$ cat config.mk
export PLATFORM = asap7
export DESIGN_NAME = coord_to_bank
export DESIGN_NICKNAME = d
export VERILOG_FILES = /design/src/rtl/coord_to_bank_pkg.sv /design/src/rtl/coord_fifo.sv /design/src/rtl/coord_to_bank.sv
export SDC_FILE = /design/constraint.sdc
export NUM_CORES = 1
export LEC_CHECK = 0
export ABC_AREA = 1
export BUFFER_PORTS_ARGS = -buffer_cell BUFx4_ASAP7_75t_R
export CAP_MARGIN = 10
export CORE_UTILIZATION = 55
export CORNER = TC
export CTS_BUF_LIST = BUFx8_ASAP7_75t_R
export DETAILED_ROUTE_END_ITERATION = 12
export MAX_ROUTING_LAYER = M5
export PLACE_DENSITY = 0.82
export SETUP_SLACK_MARGIN = 15.0
export SYNTH_ARGS = -nofsm -noshare
export SYNTH_HDL_FRONTEND = slang
export SYNTH_SLANG_ARGS = --single-unit
$ cat constraint.sdc
# times in ps, capacitances in fF
create_clock -name clk -period 610 [get_ports clk]
set_input_delay 122 -clock clk [delete_from_list [all_inputs] [get_ports clk]]
set_output_delay 122 -clock clk [all_outputs]
set_load 0.5 [all_outputs]
$ cat src/rtl/coord_to_bank_pkg.sv
// Shared types and width constants for coord_to_bank and its FIFO.
// Default tile limits apply when max_num_Wt / max_num_Ht / max_num_K are not predefined.
`ifndef max_num_Wt
`define max_num_Wt 16
`endif
`ifndef max_num_Ht
`define max_num_Ht 16
`endif
`ifndef max_num_K
`define max_num_K 16
`endif

package coord_to_bank_pkg;

    localparam int CTB_QW = $clog2(`max_num_Wt * `max_num_Ht) + 2 - 1;
    localparam int CTB_RW = $clog2(`max_num_Wt) + 1;
    localparam int CTB_KW = $clog2(`max_num_K) + 1;
    localparam int CTB_OW = CTB_QW + CTB_RW;

    typedef enum logic {
        ST_RUN   = 1'b0,
        ST_FLUSH = 1'b1
    } ctb_state_e;

    typedef struct packed {
        logic [1:0]        bank;
        logic [CTB_OW-1:0] offset;
        logic [CTB_KW-1:0] k;
    } coord_entry_t;

    // Bank select interleaves even/odd rows and columns across four accumulators.
    function automatic logic [1:0] bank_of(input logic row_lsb, input logic col_lsb);
        return {row_lsb, col_lsb};
    endfunction

endpackage

$ cat src/rtl/coord_fifo.sv
// Power-of-two FIFO with first-word-fall-through output for coord_to_bank entries.
// Output data reads as zero whenever the FIFO is empty.
module coord_fifo #(
    parameter int  DEPTH = 4,
    parameter type T     = logic [7:0]
) (
    input  logic                     clk,
    input  logic                     rst,
    input  logic                     clr_i,
    input  logic                     push_i,
    input  T                         data_i,
    input  logic                     pop_i,
    output T                         data_o,
    output logic                     valid_o,
    output logic [$clog2(DEPTH):0]   count_o
);

    localparam int AW = $clog2(DEPTH);

    logic [AW-1:0] wr_ptr_q;
    logic [AW-1:0] rd_ptr_q;
    logic [AW:0]   count_q;
    T              mem_q [DEPTH];

    logic full;
    logic empty;
    logic do_push;
    logic do_pop;

    assign full    = (count_q == (AW+1)'(DEPTH));
    assign empty   = (count_q == '0);
    assign do_push = push_i && !full;
    assign do_pop  = pop_i && !empty;

    always_ff @(posedge clk) begin
        if (do_push) begin
            mem_q[wr_ptr_q] <= data_i;
        end
    end

    // Pointers wrap naturally at DEPTH; count carries the extra bit for full vs empty.
    always_ff @(posedge clk) begin
        if (rst || clr_i) begin
            wr_ptr_q <= '0;
            rd_ptr_q <= '0;
            count_q  <= '0;
        end else begin
            if (do_push) begin
                wr_ptr_q <= wr_ptr_q + AW'(1);
            end
            if (do_pop) begin
                rd_ptr_q <= rd_ptr_q + AW'(1);
            end
            case ({do_push, do_pop})
                2'b10:   count_q <= count_q + (AW+1)'(1);
                2'b01:   count_q <= count_q - (AW+1)'(1);
                default: count_q <= count_q;
            endcase
        end
    end

    assign valid_o = !empty;
    assign data_o  = empty ? T'('0) : mem_q[rd_ptr_q];
    assign count_o = count_q;

endmodule

$ cat src/rtl/coord_to_bank.sv
// Maps divider (row, column) results to accumulator bank + word offset and buffers them.
// Optional COORD_RANGE_CHECK_EN drops results outside num_Ht x num_Wt and counts them.
`ifndef max_num_Wt
`define max_num_Wt 16
`endif
`ifndef max_num_Ht
`define max_num_Ht 16
`endif
`ifndef max_num_K
`define max_num_K 16
`endif

module coord_to_bank
    import coord_to_bank_pkg::*;
#(
    parameter int QW    = $clog2(`max_num_Wt * `max_num_Ht) + 2 - 1,
    parameter int RW    = $clog2(`max_num_Wt) + 1,
    parameter int KW    = $clog2(`max_num_K) + 1,
    parameter int DEPTH = 4
) (
    input  logic               clk,
    input  logic               rst,
    input  logic               res_rdy,
    input  logic [QW-1:0]      quotient,
    input  logic [RW-1:0]      remainder,
    input  logic [KW-1:0]      k_in,
    input  logic [RW-1:0]      num_Wt,
    input  logic [QW-1:0]      num_Ht,
    input  logic               flush,
    output logic               stall,
    output logic               out_valid,
    input  logic               out_ready,
    output logic [1:0]         out_bank,
    output logic [QW+RW-1:0]   out_offset,
    output logic [KW-1:0]      out_k,
    output logic [15:0]        drop_cnt
);

    localparam int OW = QW + RW;
    localparam int CW = $clog2(DEPTH) + 1;

    ctb_state_e   state_q;
    logic         map_vld_q;
    logic         map_vld_d;
    coord_entry_t map_q;
    coord_entry_t map_d;

    logic [CW-1:0] fifo_cnt;
    logic [CW-1:0] occ;
    coord_entry_t  head;
    logic          accept;
    logic          in_range;

    logic [OW-1:0] q_half;
    logic [OW-1:0] w_half;
    logic [OW-1:0] r_half;
    logic [OW-1:0] offset_calc;

    // The mapping register counts as occupied, so stall reflects the in-flight entry too.
    assign occ    = fifo_cnt + CW'(map_vld_q);
    assign stall  = (occ == CW'(DEPTH)) || (state_q == ST_FLUSH);
    assign accept = res_rdy && !stall;

`ifdef COORD_RANGE_CHECK_EN
    logic [15:0] drop_q;
    logic [15:0] drop_d;

    assign in_range = (quotient < num_Ht) && (remainder < num_Wt);

    always_comb begin
        drop_d = drop_q;
        if (accept && !in_range && (drop_q != 16'hFFFF)) begin
            drop_d = drop_q + 16'd1;
        end
    end

    always_ff @(posedge clk) begin
        if (rst) begin
            drop_q <= '0;
        end else begin
            drop_q <= drop_d;
        end
    end

    assign drop_cnt = drop_q;
`else
    logic unused_num_ht;

    assign in_range      = 1'b1;
    assign unused_num_ht = ^num_Ht;
    assign drop_cnt      = '0;
`endif

    // Offset is row-pair index times column-pairs per row plus column-pair index.
    always_comb begin
        q_half      = OW'(quotient >> 1);
        w_half      = OW'({1'b0, num_Wt} + (RW+1)'(1)) >> 1;
        r_half      = OW'(remainder >> 1);
        offset_calc = q_half * w_half + r_half;
    end

    always_comb begin
        map_vld_d    = accept && in_range;
        map_d.bank   = bank_of(quotient[0], remainder[0]);
        map_d.offset = offset_calc;
        map_d.k      = k_in;
    end

    always_ff @(posedge clk) begin
        if (rst) begin
            state_q <= ST_RUN;
        end else begin
            case (state_q)
                ST_RUN:   state_q <= flush ? ST_FLUSH : ST_RUN;
                ST_FLUSH: state_q <= ST_RUN;
                default:  state_q <= ST_RUN;
            endcase
        end
    end

    always_ff @(posedge clk) begin
        if (rst || (state_q == ST_FLUSH)) begin
            map_vld_q <= 1'b0;
            map_q     <= '0;
        end else begin
            map_vld_q <= map_vld_d;
            if (map_vld_d) begin
                map_q <= map_d;
            end
        end
    end

    // Room is guaranteed for the staged entry because occupancy never exceeds DEPTH.
    coord_fifo #(
        .DEPTH (DEPTH),
        .T     (coord_entry_t)
    ) u_fifo (
        .clk     (clk),
        .rst     (rst),
        .clr_i   (state_q == ST_FLUSH),
        .push_i  (map_vld_q),
        .data_i  (map_q),
        .pop_i   (out_valid && out_ready),
        .data_o  (head),
        .valid_o (out_valid),
        .count_o (fifo_cnt)
    );

    assign out_bank   = head.bank;
    assign out_offset = head.offset;
    assign out_k      = head.k;

endmodule
# Yosys cells after proc, flatten, opt, wreduce, memory -nomap -nowiden
# Memory sizes are Yosys's and may differ from the RTL's. A register that Yosys moved wholly into a read port is not among the register bits.
# Cells that the tools add are included.
[totals] memories=1 out_inout_bits=39 register_bits=30 in_bits=38 word_cells=41 mem_bits_rw=84
[classes] bitwise_logic=1 eq_ne=4 n_mul=1 muxes=8 addsub=7 n_reduce_logical=11
[memory_table] memory="u_fifo.mem_q" depth=4 width=21 read_ports=1 rd_ports_with_merged_regs=1 wr=1 line="coord_fifo.sv:23" source="T mem_q [DEPTH];"
[ops] cell="two-way mux 21 bit" count=1
[ops] cell="adder 13 x 4 -> 14 bit" count=1
[ops] cell="multiplier 8 x 5 -> 13 bit" count=1
[ops] cell="adder 5 x 1 -> 6 bit, second input constant" count=1
[ops] cell="equality test 3 bit, second input constant" count=2
[ops] cell="one-hot mux 3 bit (2 select lines)" count=1
[ops] cell="adder 2 x 1 -> 2 bit, second input constant" count=2
[ops] cell="logical AND 1 bit" count=4
[ops] cell="two-way mux 2 bit" count=2
[ops] cell="adder 3 x 1 -> 3 bit" count=1
[ops] cell="adder 3 x 1 -> 3 bit, second input constant" count=1
[ops] cell="zero test 1 bit" count=3
[ops] cell="zero test 3 bit" count=1
[ops] cell="two-way mux 1 bit" count=3
[ops] cell="subtractor 3 x 1 -> 3 bit, second input constant" count=1
[ops] cell="equality test 2 x 1 -> 1 bit, second input constant" count=1
[ops] cell="equality test 2 bit, second input constant" count=1
[ops] cell="logical OR 1 bit" count=2
[ops] cell="one-hot mux 1 bit (2 select lines)" count=1
[ops] cell="nonzero test 2 bit" count=1
[ops] cell="NOT 1 bit" count=1

# Depth between registers and ports, before layout
# Gate-level depths: netlist of run 1.
[depth] depth_word=6 depth_mapped=23 ltp_nobuf=23

# Cells and area by module
# From an unflattened synthesis of run 1, not the netlist that was laid out.
[unflattened] hier_cells=785 hier_area_um2=100.515
[modules_own_cells] module="coord_fifo" instances=1 cells_each=448 area_per_inst_um2=63.350 seq_area_each_um2=27.119
[modules_own_cells] module="coord_to_bank" instances=1 cells_each=337 area_per_inst_um2=37.164 seq_area_each_um2=6.124

# Least setup slack after synthesis of run 1
# No wires, ideal clock.
[synth_timing] kind="input-to-reg" from="in num_Wt[1]" to="reg map_q[14] (netlist bit)" t_required_ps=602.4 setup_slack_ps=-26.8 n_path_buf=0 setup_ps=7.6 path_stages=22 arrival_ps=629.2 cell_sequence="NAND2x2 NOR2x2 NAND2x1 NAND2x1 AND2x2 AO21x1 AND3x1 NOR2x1 FAx1 INVx1 FAx1 INVx1 FAx1 NOR2x1 OR3x1 OA21x2 NAND3x1 NAND2x1 INVx1 OAI21x1 NAND2x1 AOI21x1"
[synth_between] elab_chain_cells=3
[synth_rtl] item="start: declaration" line="coord_to_bank.sv:27" source="input logic [RW-1:0] num_Wt,"
[synth_rtl] item="adder 5 x 1 -> 6 bit" line="coord_to_bank.sv:97" source="w_half = OW'({1'b0, num_Wt} + (RW+1)'(1)) >> 1;"
[synth_rtl] item="multiplier 8 x 5 -> 13 bit" line="coord_to_bank.sv:99" source="offset_calc = q_half * w_half + r_half;"
[synth_rtl] item="adder 13 x 4 -> 14 bit" line="coord_to_bank.sv:99"
[synth_rtl] item="end signal: assignment" line="coord_to_bank.sv:128" source="map_q <= map_d;"
[synth_rtl] item="end: declaration" line="coord_to_bank.sv:45" source="coord_entry_t map_q;"
# No other way between the ends.
# A chain may end at the register's enable or synchronous reset.

# Worst setup path in the final report of run 1
[layout_timing] from="in num_Wt[3]" to="reg map_q[14] (netlist bit)"
# Same word-level chain as after synthesis.

==> reports/summary.md, run 1 <==
• result of the run: finished clean
• fin crit share: 95.9%
• number of ports placed on the die boundary: 77
• average footprint of a synthesized cell: 0.120 µm²
• total cell area at the placement stage: 101 µm²
• largest fanout on the critical path: 4
• setup repair after global routing missed its margin: yes
• total power per unit cell area: 6060 mW/mm²
• post-CTS clock slew at the launch and capture registers of the worst setup and hold paths: 18 ps
• effective utilization at floorplan: 56.0%
• transition time of the tightest slew-check pin: 184 ps
• Critical Path Sink Type: flop
• wire length of the first global-routing pass: 2640 µm
• maximum number of pins on one net before global-route repair: 39
• synthesis warning total: 1
• Max Transition Viols Final: 0
• number of global-route vias before repair: 6003
• area of the core: 162 µm²
• type of element launching the critical path: input port
• number of clock sinks seen by CTS: 106
• worst-case vdd ir drop: 1.65 mV
• Via Count: 6213
• final worst clock skew: 3.81 ps
• FMAX: 1710 MHz
• wire length after detailed routing: 1550 µm
• Die Outline Area: 221 µm²
• number of storage elements in the synthesis netlist: 106
• placer congestion estimate: 0.561
• Setup WS pre-CTS: -57.2 ps
• drt drc: 0
• first-pass iteration count of the detailed router: 4
• average via count per standard cell: 6.58
• final routed wire length divided by cell count: 1.64 µm
• finished layout cell area: 104 µm²
• Inserted Diodes: 0
• worst hold slack: 58.9 ps
• CP Data Required Time: 656 ps
• ratio of cells with drive above 1 in the final layout: 31.6%
• placed wire-length estimate after detailed placement: 1150 µm
• class of the tightest hold or removal check: reg2reg
• Clock Path Buffers: 2
• number of buffers added on ports: 49
• kind of critical path: in2reg
• DIE HEIGHT: 14.9 µm
• Fillers: 837
• count of maximum capacitance violations: 0
• fraction of the core area covered by cells at the end of the flow: 64.2%
• number of instances in the synthesized netlist: 760
• GR Overflow Total: 0
• DRT iter0 DRCs: 87
• die outline width: 14.9 µm
• global-route total usage across every layer: 11.4%
• TritonCTS buffer count: 9
• Mapped Area: 91.0 µm²
• share of synthesized area occupied by flip-flops and latches: 34.0%
• crit path DAT: 631 ps
• Root Driver: BUFx8_ASAP7_75t_R
• Final nets: 898
• Final setup violation count: 0
• final critical-path setup slack: 25.0 ps
• Core Rows: 47
• Post-DRT Antenna Nets: 0
• number of H-tree branching levels: 3
• Leak Pwr: 0.0936 µW
• clock tree from TritonCTS: done
• area grow syn2layout: 14.5%
• insertion delay to the later sink of the worst-skew pair: 55 ps
• number of library cell types mapped by synthesis: 28
• shortest clock period the worst path allows after layout: 585 ps
• count of final hold-check violations: 0
• Max transition margin: 42.5%
==> power by group <==
| group | switching, µW | internal (µW) | leakage, µW |
|---|---|---|---|
| Combinational | 107 | 123 | 0.0672 |
| Sequential | 20.5 | 253 | 0.0236 |
| Clock | 68.0 | 59.3 | 0.00280 |
| Total | 196 | 435 | 0.0936 |
==> Yosys cell counts <==
cell type,count,area [µm²]
AND2x2_ASAP7_75t_R,21,1.84
AND3x1_ASAP7_75t_R,12,1.05
AND3x4_ASAP7_75t_R,1,0.204
AO21x1_ASAP7_75t_R,121,10.6
AO22x1_ASAP7_75t_R,5,0.656
AOI21x1_ASAP7_75t_R,49,5.72
BUFx2_ASAP7_75t_R,53,3.86
DFFHQNx1_ASAP7_75t_R,106,30.9
FAx1_ASAP7_75t_R,15,3.06
INVx1_ASAP7_75t_R,100,4.37
INVx2_ASAP7_75t_R,3,0.175
MAJx2_ASAP7_75t_R,1,0.131
NAND2x1_ASAP7_75t_R,73,6.39
NAND2x2_ASAP7_75t_R,5,0.729
NAND3x1_ASAP7_75t_R,5,0.802
NOR2x1_ASAP7_75t_R,48,4.20
NOR2x2_ASAP7_75t_R,3,0.437
NOR3x1_ASAP7_75t_R,3,0.481
OA211x2_ASAP7_75t_R,6,0.700
OA21x2_ASAP7_75t_R,74,7.55
OA22x2_ASAP7_75t_R,1,0.146
OAI21x1_ASAP7_75t_R,25,2.92
OR3x1_ASAP7_75t_R,8,0.700
OR4x2_ASAP7_75t_R,1,0.117
TIELOx1_ASAP7_75t_R,1,0.0437
XNOR2x2_ASAP7_75t_R,4,0.642
XOR2x1_ASAP7_75t_R,1,0.175
XOR2x2_ASAP7_75t_R,15,2.41
==> sequential cells by signal, summed over array words and instances, names as in the netlist, named ones only <==
signal / flops
u_fifo.mem_q: 76
map_q: 19
u_fifo.count_o: 3
u_fifo.rd_ptr_q: 2
u_fifo.wr_ptr_q: 2
map_vld_q: 1
state_q: 1
==> cells by family (layout without fill, tap and decap cells) <==
family	Yosys count	count (layout)	share of synthesized area, %
simple gates	180	180	18.6
xor+xnor	20	20	3.54
buf+inv	156	229	9.25
compound gates	281	281	31.1
flops	106	106	34.0
fa+ha+maj	16	16	3.51
other cells	1	18	0.0481
==> per-stage QoR <==
stage / std cells / total power [µW] / setup TNS [ps]
3_3_place_gp: 920 / 502 / -170
3_5_place_dp: 920 / 506 / -250
5_1_grt: 944 / 652 / 0
4_1_cts: 938 / 629 / 0
2_1_floorplan: 777 / 462 / 0
6_report: 944 / 631 / 0
==> repair_timing <==
action / CTS / global route
pin swaps: 4 / 24
setup endpoints to repair: 3 / 3
setup buffers: 2 / 6
gates resized for setup: 0 / 14
hold buffers: 0 / 0
==> layout by cell type (no fill, tap or decap), drive strengths merged <==
master / instances
AO21: 121
BUF: 120
INV: 109
DFFHQN: 106
NAND2: 78
OA21: 74
NOR2: 51
AOI21: 49
OAI21: 25
AND2: 21
TIELO: 18
XOR2: 16
FA: 15
AND3: 13
OR3: 8
OA211: 6
AO22: 5
NAND3: 5
XNOR2: 4
NOR3: 3
MAJ: 1
OR4: 1
OA22: 1
==> metal layers <==
layer	track usage (%)	vias to the layer above	wire length, µm
M4	1.09	48	94
M6	-	0	0
M3	18.3	270	813
M1	-	2571	-
M2	20.3	3324	599
M7	-	-	0
M5	2.73	0	44
==> final timing paths <==
path / startpoint / end / slack (ps) / cells after the start
worst max-delay path: num_Wt[3] / map_q[14] / 25 / 25
worst max register to register: u_fifo.count_o[0] / u_fifo.mem_q[3][11] / 225 / 8
worst min-delay path: map_q[9] / map_q[9] / 59 / 1
worst min register to register: map_q[9] / map_q[9] / 59 / 1
==> area by class of cell <==
cell class	instances	area, µm²	share of cell area, %
repair buffers	110	11.0	10.5
inverters	103	4.61	4.42
well taps	94	2.74	2.63
clock inverters	6	0.408	0.392
flip-flops and latches	106	30.9	29.7
clock buffers	10	1.75	1.68
tie cells	18	0.787	0.755
multi-input cells	497	52.0	49.9
==> critical path, cell delays in order <==
cell	delay, ps
BUFx12f_ASAP7_75t_R	13
NAND2x2_ASAP7_75t_R	16
NOR2x2_ASAP7_75t_R	19
NAND2x2_ASAP7_75t_R	18
NAND2x2_ASAP7_75t_R	14
AND2x2_ASAP7_75t_R	22
AO21x1_ASAP7_75t_R	27
AND3x4_ASAP7_75t_R	31
BUFx3_ASAP7_75t_R	20
FAx1_ASAP7_75t_R	36
INVx1_ASAP7_75t_R	18
FAx1_ASAP7_75t_R	52
BUFx3_ASAP7_75t_R	26
NOR2x2_ASAP7_75t_R	13
INVx2_ASAP7_75t_R	9
NAND2x1_ASAP7_75t_R	16
NOR2x1_ASAP7_75t_R	15
OR3x1_ASAP7_75t_R	31
OA21x2_ASAP7_75t_R	20
NAND3x1_ASAP7_75t_R	19
NAND2x1_ASAP7_75t_R	17
INVx2_ASAP7_75t_R	14
OAI21x1_ASAP7_75t_R	12
NAND2x1_ASAP7_75t_R	13
AOI21x1_ASAP7_75t_R	10
Power figures use the tool's default switching activity.
==> run 2, diff against run 1 <==
--- a/config.mk
+++ b/config.mk
@@ -17,4 +17,6 @@
 export SETUP_SLACK_MARGIN = 15.0
 export SYNTH_ARGS = -nofsm -noshare
 export SYNTH_HDL_FRONTEND = slang
+export SYNTH_HIERARCHICAL = 1
+export SYNTH_MINIMUM_KEEP_SIZE = 0
 export SYNTH_SLANG_ARGS = --single-unit
==> run 2 against run 1 <==
Fmax up 1.3%; synthesized cell count is 3.3% higher; register-to-register slack improved by 23 ps; critical path type unchanged.
==> reports/summary.md, run 2 <==
• number of H-tree branching levels: 4, was 3
• synthesized-area fraction occupied by adder cells: 3.31%, was 3.51%
• Via Count: 6395, was 6213
• Fillers: 966, was 837
• type of element launching the critical path: input port, unchanged
• M2 routed wirelength after detailed routing: 626 µm, was 599 µm
• FMAX: 1730 MHz, was 1710 MHz
• GR Overflow Total: 0, unchanged
• maximum number of pins on one net before global-route repair: 43, was 39
• transition time of the tightest slew-check pin: 183 ps, was 184 ps
• count of maximum capacitance violations: 0, unchanged
• register containing the most flip-flops in the final layout: u_fifo/mem_q, was u_fifo.mem_q
• primary flip-flop cell chosen by synthesis mapping: DFFHQNx1_ASAP7_75t_R, unchanged
• Root Driver: BUFx8_ASAP7_75t_R, unchanged
• CP Data Required Time: 657 ps, was 656 ps
• effective utilization at floorplan: 56.5%, was 56.0%
• number of buffers added on ports: 51, was 49
• largest fanout on the critical path: 4, unchanged
• share of total power in combinational logic: 31.4%, was 36.5%
• most repeated library cell on the critical path: OAI21x1_ASAP7_75t_R
• Post-DRT Antenna Nets: 0, unchanged
• number of storage elements in the synthesis netlist: 114, was 106
• most frequent cell after synthesis: AOI21x1_ASAP7_75t_R, was AO21x1_ASAP7_75t_R
• sequential fraction of design power: 41.0%, was 43.3%
• Mapped Area: 101 µm², was 91.0 µm²
• count of buffers added by post-CTS timing repair for setup: 0, was 2
• TritonCTS buffer count: 17, was 9
• Inserted Diodes: 0, unchanged
• cell taking the most area after synthesis: DFFHQNx1_ASAP7_75t_R, unchanged
• total instance count after detailed placement: 961, was 920
• count of final hold-check violations: 0, unchanged
• average via count per standard cell: 6.44, was 6.58
• critical path cell sequence: BUFx4 -> NAND2x2 -> BUFx3 -> OAI21x1 -> NAND2x2 -> BUFx3 -> AO22x1 -> XOR2x2 -> FAx1 -> INVx1 -> FAx1 -> XOR2x2 -> AND2x2 -> OA21x2 -> OAI21x1 -> NOR2x1 -> NAND2x1 -> AOI21x1 -> OAI21x1 -> AOI21x1
• wire length of the first global-routing pass: 2710 µm, was 2640 µm
• worst-case vdd ir drop: 2.15 mV, was 1.65 mV
• net switching power: 230 µW, was 196 µW
• Final setup violation count: 0, unchanged
• first-pass iteration count of the detailed router: 3, was 4
• shortest clock period the worst path allows after layout: 578 ps, was 585 ps
• number of clock sinks seen by CTS: 114, was 106
• wire length after detailed routing: 1570 µm, was 1550 µm
• final routed wire length divided by cell count: 1.58 µm, was 1.64 µm
• Final nets: 935, was 898
• M3 Wirelength: 822 µm, was 813 µm
• internal portion of total power: 522 µW, was 435 µW
• Yosys top cell area share: 33.1%, was 34.0%
• Clock Path Buffers: 2, unchanged
• Critical Path Sink Type: flop, unchanged
• number of flip-flops in the largest register: 84, was 76
• die outline width: 15.5 µm, was 14.9 µm
• number of instances in the synthesized netlist: 785, was 760
• Worst Reg2Reg Path Length in Cells: 6, was 8
• total length of routed M4 wires: 76 µm, was 94 µm
• Multi-input gate area: 57.3 µm², was 52.0 µm²
• slowest cell delay on critical path: 89 ps, was 52 ps
• commonest cells after routing, fill and taps aside: AOI21x1_ASAP7_75t_R (132), DFFHQNx1_ASAP7_75t_R (114), NOR2x1_ASAP7_75t_R (107), was AO21x1_ASAP7_75t_R (121), DFFHQNx1_ASAP7_75t_R (106), INVx1_ASAP7_75t_R (98)
• Sw Share: 30.5%, was 31.0%
• placed wire-length estimate after detailed placement: 1180 µm, was 1150 µm
• ranking of synthesized cells by instance count: AOI21x1_ASAP7_75t_R (132), DFFHQNx1_ASAP7_75t_R (114), NOR2x1_ASAP7_75t_R (107), was AO21x1_ASAP7_75t_R (121), DFFHQNx1_ASAP7_75t_R (106), INVx1_ASAP7_75t_R (100)
• worst hold slack: 52.4 ps, was 58.9 ps
• placer congestion estimate: 0.566, was 0.561
• synthesis warning total: 33, was 1
• class of the tightest hold or removal check: reg2reg, unchanged
• cts hold-fix bufs: 0, unchanged
• Core Rows: 49, was 47
• fin crit share: 94.7%, was 95.9%
• total power per unit cell area: 6660 mW/mm², was 6060 mW/mm²
• Storage cell area: 33.2 µm², was 30.9 µm²
• final worst clock skew: 5.35 ps, was 3.81 ps
• DIE HEIGHT: 15.5 µm, was 14.9 µm
• clock tree from TritonCTS: done, unchanged
• crit path DAT: 624 ps, was 631 ps
• DRT iter0 DRCs: 125, was 87
• ratio of cells with drive above 1 in the final layout: 26.9%, was 31.6%
• slowest library cell on the worst path: FAx1_ASAP7_75t_R, unchanged
• Max Transition Viols Final: 0, unchanged
• average footprint of a synthesized cell: 0.128 µm², was 0.120 µm²
• Leak Pwr: 0.0996 µW, was 0.0936 µW
• drt drc: 0, unchanged
• area grow syn2layout: 12.4%, was 14.5%
• number of library cell types mapped by synthesis: 31, was 28
• post-CTS clock slew at the launch and capture registers of the worst setup and hold paths: 14 ps, was 18 ps
• global-route total usage across every layer: 10.8%, was 11.4%
• setup repair after global routing missed its margin: no, was yes
• main combinational cell family by area after synthesis: compound AO/OA/AOI/OAI gates, unchanged
• insertion delay to the later sink of the worst-skew pair: 63 ps, was 55 ps
• leading cell type in the layout, fill and taps excluded: AOI21x1_ASAP7_75t_R, was AO21x1_ASAP7_75t_R
• area of the core: 178 µm², was 162 µm²
• Area contributors post-synth: DFFHQNx1_ASAP7_75t_R (33%), AOI21x1_ASAP7_75t_R (15%), NOR2x1_ASAP7_75t_R (9.3%), AO21x1_ASAP7_75t_R (8.9%), XOR2x2_ASAP7_75t_R (4.1%), was DFFHQNx1_ASAP7_75t_R (34%), AO21x1_ASAP7_75t_R (12%), OA21x2_ASAP7_75t_R (8.3%), NAND2x1_ASAP7_75t_R (7.0%), AOI21x1_ASAP7_75t_R (6.3%)
• Die Outline Area: 241 µm², was 221 µm²
• number of ports placed on the die boundary: 77, unchanged
• power share of the clock group: 27.6%, was 20.2%
• Max transition margin: 42.9%, was 42.5%
• Post-CTS Resized: 0, unchanged
• count of non-filler cells in the finished layout: 993, was 944
• share of the synthesized area in compound gates (AO/OA/AOI/OAI): 31.3%, was 31.1%
• basic-gate share of the synthesized area counting and, or, nand and nor cells: 17.6%, was 18.6%
• share of synthesized area occupied by flip-flops and latches: 33.1%, was 34.0%
• xor and xnor fraction of the mapped netlist area: 4.66%, was 3.54%
• result of the run: finished clean, unchanged
• number of global-route vias before repair: 6203, was 6003
• cell depth of the worst min-delay path: 1, unchanged
• kind of critical path: in2reg, unchanged
• FFs w/ async S/R, synth: 0%, unchanged
run 2: cell types whose count changed after synthesis, moves of 11 or more:
cell                 delta
AOI21x1_ASAP7_75t_R    +83
NOR2x1_ASAP7_75t_R     +59
BUFx6f_ASAP7_75t_R     +12
INVx1_ASAP7_75t_R      -24
NAND2x1_ASAP7_75t_R    -47
XOR2x2_ASAP7_75t_R     +11
BUFx2_ASAP7_75t_R      -15
OA21x2_ASAP7_75t_R     -45
AO21x1_ASAP7_75t_R     -19
run 2: logic make-up after synthesis:
logic type               Yosys count
AO/OA/AOI/OAI                    298
AND/OR/NAND/NOR                  190
buffers and inverters            136
flip-flops                       114
XOR/XNOR                          29
adder cells (fa/ha/maj)           17
other                              1
run 2: stage by stage:
stage	TNS, ps	utilization [%]	worst slack [ps]	power (µW)	cell area [µm²]
6_report	0	63.5	32.5	752	113
5_1_grt	0	63.5	15.7	775	113
4_1_cts	0	63.5	30.0	754	113
3_5_place_dp	-162	61.0	-38.4	553	109
3_3_place_gp	-124	61.0	-31.2	549	109
2_1_floorplan	-9.84	-	-9.84	496	102
run 2: power by group through the flow:
stage / Clock [µW] / Combinational (µW) / Sequential, µW
6_report: 207 / 236 / 308
4_1_cts: 208 / 238 / 308
3_5_place_dp: 0 / 237 / 315
5_1_grt: 216 / 249 / 310
3_3_place_gp: 0 / 234 / 315
2_1_floorplan: 0 / 184 / 312
run 2: path summary, 6_finish.rpt:
path	start	endpoint	slack (ps)
worst max-delay path	num_Wt[1]	map_q[16]	32
worst max register to register	u_fifo/count_o[0]	u_fifo/mem_q[3][3]	247
worst min-delay path	u_fifo/mem_q[1][15]	u_fifo/mem_q[1][15]	52
worst min register to register	u_fifo/mem_q[1][15]	u_fifo/mem_q[1][15]	52
run 2: area by class of cell:
| cell class | instances | area share (%) |
|---|---|---|
| Clock buffer | 19 | 2.94 |
| Clock inverter | 13 | 0.929 |
| Inverter | 78 | 3.07 |
| Multi-Input combinational cell | 534 | 50.7 |
| Sequential cell | 114 | 29.4 |
| Tap cell | 98 | 2.53 |
| Tie cell | 24 | 0.929 |
| Timing Repair Buffer | 113 | 9.46 |
run 2: metal layers:
metal / global-route usage [%] / vias to the layer above / part of all wire (%)
M7: - / - / 0
M6: - / 0 / 0
M5: 2.28 / 0 / 2.7
M4: 1.75 / 47 / 4.9
M3: 17.8 / 217 / 52
M2: 18.1 / 3429 / 40
M1: - / 2702 / -
run 2: critical path, delay by kind of cell:
kind / cells / cell delay (ps)
buffers and inverters: 4 / 85
and+or+nand+nor: 5 / 73
AOI/OAI and AO/OA: 7 / 127
adders and majority gates: 2 / 127
xor gates and xnor gates: 2 / 88
==> run 3, diff against run 2 <==
--- a/config.mk
+++ b/config.mk
@@ -6,8 +6,9 @@
 export NUM_CORES = 1
 export LEC_CHECK = 0
 export ABC_AREA = 1
-export BUFFER_PORTS_ARGS = -buffer_cell BUFx4_ASAP7_75t_R
+export BUFFER_PORTS_ARGS = -buffer_cell BUFx2_ASAP7_75t_R
 export CAP_MARGIN = 10
+export CORE_ASPECT_RATIO = 1.4
 export CORE_UTILIZATION = 55
 export CORNER = TC
 export CTS_BUF_LIST = BUFx8_ASAP7_75t_R
==> run 3 against run 2 <==
Design area decreased by 1.2%; utilization shrank 0.94 points; non-clock buffer count shrank 2; critical endpoint is now map_q[15].
==> reports/summary.md, run 3 (synthesized netlist as in run 2, its figures left out) <==
• result of the run: finished clean, unchanged
• insertion delay to the later sink of the worst-skew pair: 61 ps, was 63 ps
• Via Count: 6470, was 6395
• Final setup violation count: 0, unchanged
• slowest cell delay on critical path: 75 ps, was 89 ps
• Clock Path Buffers: 2, unchanged
• largest fanout on the critical path: 6, was 4
• number of ports placed on the die boundary: 77, unchanged
• startpoint of the worst register-to-register path: u_fifo/count_o[0], unchanged
• area of the core: 178 µm², about the same
• FMAX: 1740 MHz, was 1730 MHz
• effective utilization at floorplan: 56.3%, was 56.5%
• transition time of the tightest slew-check pin: 171 ps, was 183 ps
• maximum number of pins on one net before global-route repair: 43, unchanged
• wire length of the first global-routing pass: 2760 µm, was 2710 µm
• Leak Pwr: 0.0958 µW, was 0.0996 µW
• kind of critical path: in2reg, unchanged
• reg-to-reg endpoint: u_fifo/mem_q[3][6], was u_fifo/mem_q[3][3]
• register containing the most flip-flops in the final layout: u_fifo/mem_q, unchanged
• fin crit share: 94.5%, was 94.7%
• crit path DAT: 622 ps, was 624 ps
• count of maximum capacitance violations: 0, unchanged
• kind of cell adding the most delay to the critical path: compound AO/OA/AOI/OAI gates, was adder cells
• slowest library cell on the worst path: FAx1_ASAP7_75t_R, unchanged
• Worst Reg2Reg Path Length in Cells: 6, unchanged
• average via count per standard cell: 6.42, was 6.44
• global-route total usage across every layer: 11.2%, was 10.8%
• Final nets: 933, was 935
• GR Overflow Total: 0, unchanged
• placed wire-length estimate after detailed placement: 1220 µm, was 1180 µm
• Core Rows: 58, was 49
• post-CTS clock slew at the launch and capture registers of the worst setup and hold paths: 14 ps, about the same
• Inserted Diodes: 0, unchanged
• number of flip-flops in the largest register: 84, unchanged
• CP Data Required Time: 655 ps, was 657 ps
• finished layout cell area: 112 µm², was 113 µm²
• wire length after detailed routing: 1590 µm, was 1570 µm
• Post-CTS Resized: 0, unchanged
• first-pass iteration count of the detailed router: 2, was 3
• register-to-register path setup slack: 260 ps, was 247 ps
• worst-case vdd ir drop: 1.94 mV, was 2.15 mV
• Hold Crit Endpoint: u_fifo/mem_q[3][13], was u_fifo/mem_q[1][15]
• post-layout power: 736 µW, was 752 µW
• placer congestion estimate: 0.538, was 0.566
• Max transition margin: 46.5%, was 42.9%
• Max Transition Viols Final: 0, unchanged
• Critical Path Sink Type: flop, unchanged
• cell depth of the worst min-delay path: 1, unchanged
• critical path cell sequence: BUFx2 -> NAND2x2 -> BUFx6f -> OAI21x1 -> NAND2x2 -> AND2x2 -> AO21x1 -> XOR2x2 -> FAx1 -> INVx1 -> FAx1 -> BUFx3 -> AOI22x1 -> AO21x1 -> AND2x2 -> AO21x1 -> AO21x1 -> AND2x2 -> OAI21x1 -> AOI21x1, was BUFx4 -> NAND2x2 -> BUFx3 -> OAI21x1 -> NAND2x2 -> BUFx3 -> AO22x1 -> XOR2x2 -> FAx1 -> INVx1 -> FAx1 -> XOR2x2 -> AND2x2 -> OA21x2 -> OAI21x1 -> NOR2x1 -> NAND2x1 -> AOI21x1 -> OAI21x1 -> AOI21x1
• final worst clock skew: 4.10 ps, was 5.35 ps
• shortest clock period the worst path allows after layout: 576 ps, was 578 ps
• most repeated library cell on the critical path: AO21x1_ASAP7_75t_R, was OAI21x1_ASAP7_75t_R
• type of element launching the critical path: input port, unchanged
• Die Outline Area: 242 µm², was 241 µm²
• drt drc: 0, unchanged
• commonest cells after routing, fill and taps aside: AOI21x1_ASAP7_75t_R (132), DFFHQNx1_ASAP7_75t_R (114), NOR2x1_ASAP7_75t_R (107), unchanged
• count of final hold-check violations: 0, unchanged
• Root Driver: BUFx8_ASAP7_75t_R, unchanged
• TritonCTS buffer count: 17, unchanged
• total cell area at the placement stage: 107 µm², was 109 µm²
• number of H-tree branching levels: 4, unchanged
• Post-DRT Antenna Nets: 0, unchanged
• ratio of cells with drive above 1 in the final layout: 26.7%, was 26.9%
• area grow syn2layout: 11.1%, was 12.4%
• crit path buf inv count: 4, unchanged
• number of clock sinks seen by CTS: 114, unchanged
• clock tree from TritonCTS: done, unchanged
• number of global-route vias before repair: 6562, was 6203
• startpoint of the most critical hold path: u_fifo/mem_q[3][13], was u_fifo/mem_q[1][15]
• class of the tightest hold or removal check: reg2reg, unchanged
• leading cell type in the layout, fill and taps excluded: AOI21x1_ASAP7_75t_R, unchanged
• final routed wire length divided by cell count: 1.57 µm, was 1.58 µm
• fraction of the core area covered by cells at the end of the flow: 62.6%, was 63.5%
• DIE HEIGHT: 18.0 µm, was 15.5 µm
• DRT iter0 DRCs: 76, was 125
• total power per unit cell area: 6590 mW/mm², was 6660 mW/mm²
• number of buffers added on ports: 51, unchanged
• setup repair after global routing missed its margin: no, unchanged
• die outline width: 13.4 µm, was 15.5 µm
-- run 3: cell count changes in the layout (fill, tap and decap cells not counted), sizes merged --
cell  previous run  this run
BUF            132       130
INV             91        90
-- run 3: area by class of cell --
cell class,instances,area (µm²)
clock buffer,19,3.32
clock inverter,12,0.802
fill,976,66.8
inverter,78,3.47
multi-input combinational,534,57.3
sequential,114,33.2
tap,116,3.38
tie,24,1.05
timing repair buffer,111,9.08
-- run 3: power by group --
group,internal (µW),total (µW),switching (µW)
clock,111,197,86.0
sequential,283,308,25.3
combinational,120,231,111
total,513,736,223
-- run 3: worst max-delay path by stage --
stage | startpoint | slack [ps] | endpoint | cells after the start
detailed placement | num_Wt[1] | -37 | map_q[15] | 20
floorplan | num_Wt[0] | -10 | map_q[15] | 19
CTS | num_Wt[1] | 30 | map_q[15] | 20
finish | num_Wt[1] | 34 | map_q[15] | 20
global placement | num_Wt[0] | -30 | map_q[16] | 20
global route | num_Wt[1] | 18 | map_q[15] | 20
-- run 3: what timing repair did --
action,CTS,global route
setup buffers,0,2
hold buffers,0,0
endpoints found under the setup margin,0,2
-- run 3: per-layer routing --
metal  GRT usage, %  up-vias  routed length, µm
M7                -        -                  0
M6                -        0                  0
M5             2.62        0                 49
M4             1.64       52                 66
M3             21.1      195                941
M2             15.6     3527                529
M1                -     2696                  -
-- run 3: through the flow --
step                hold slack [ps]  std cells  setup slack (ps)  setup TNS [ps]
detailed placement             52.3        975             -36.7            -148
floorplan                      50.5        808             -9.84           -9.84
global route                   52.9       1008              17.9               0
finish                         52.1       1008              33.7               0
CTS                            52.4       1006              30.5               0
global placement               51.7        975             -30.4            -107
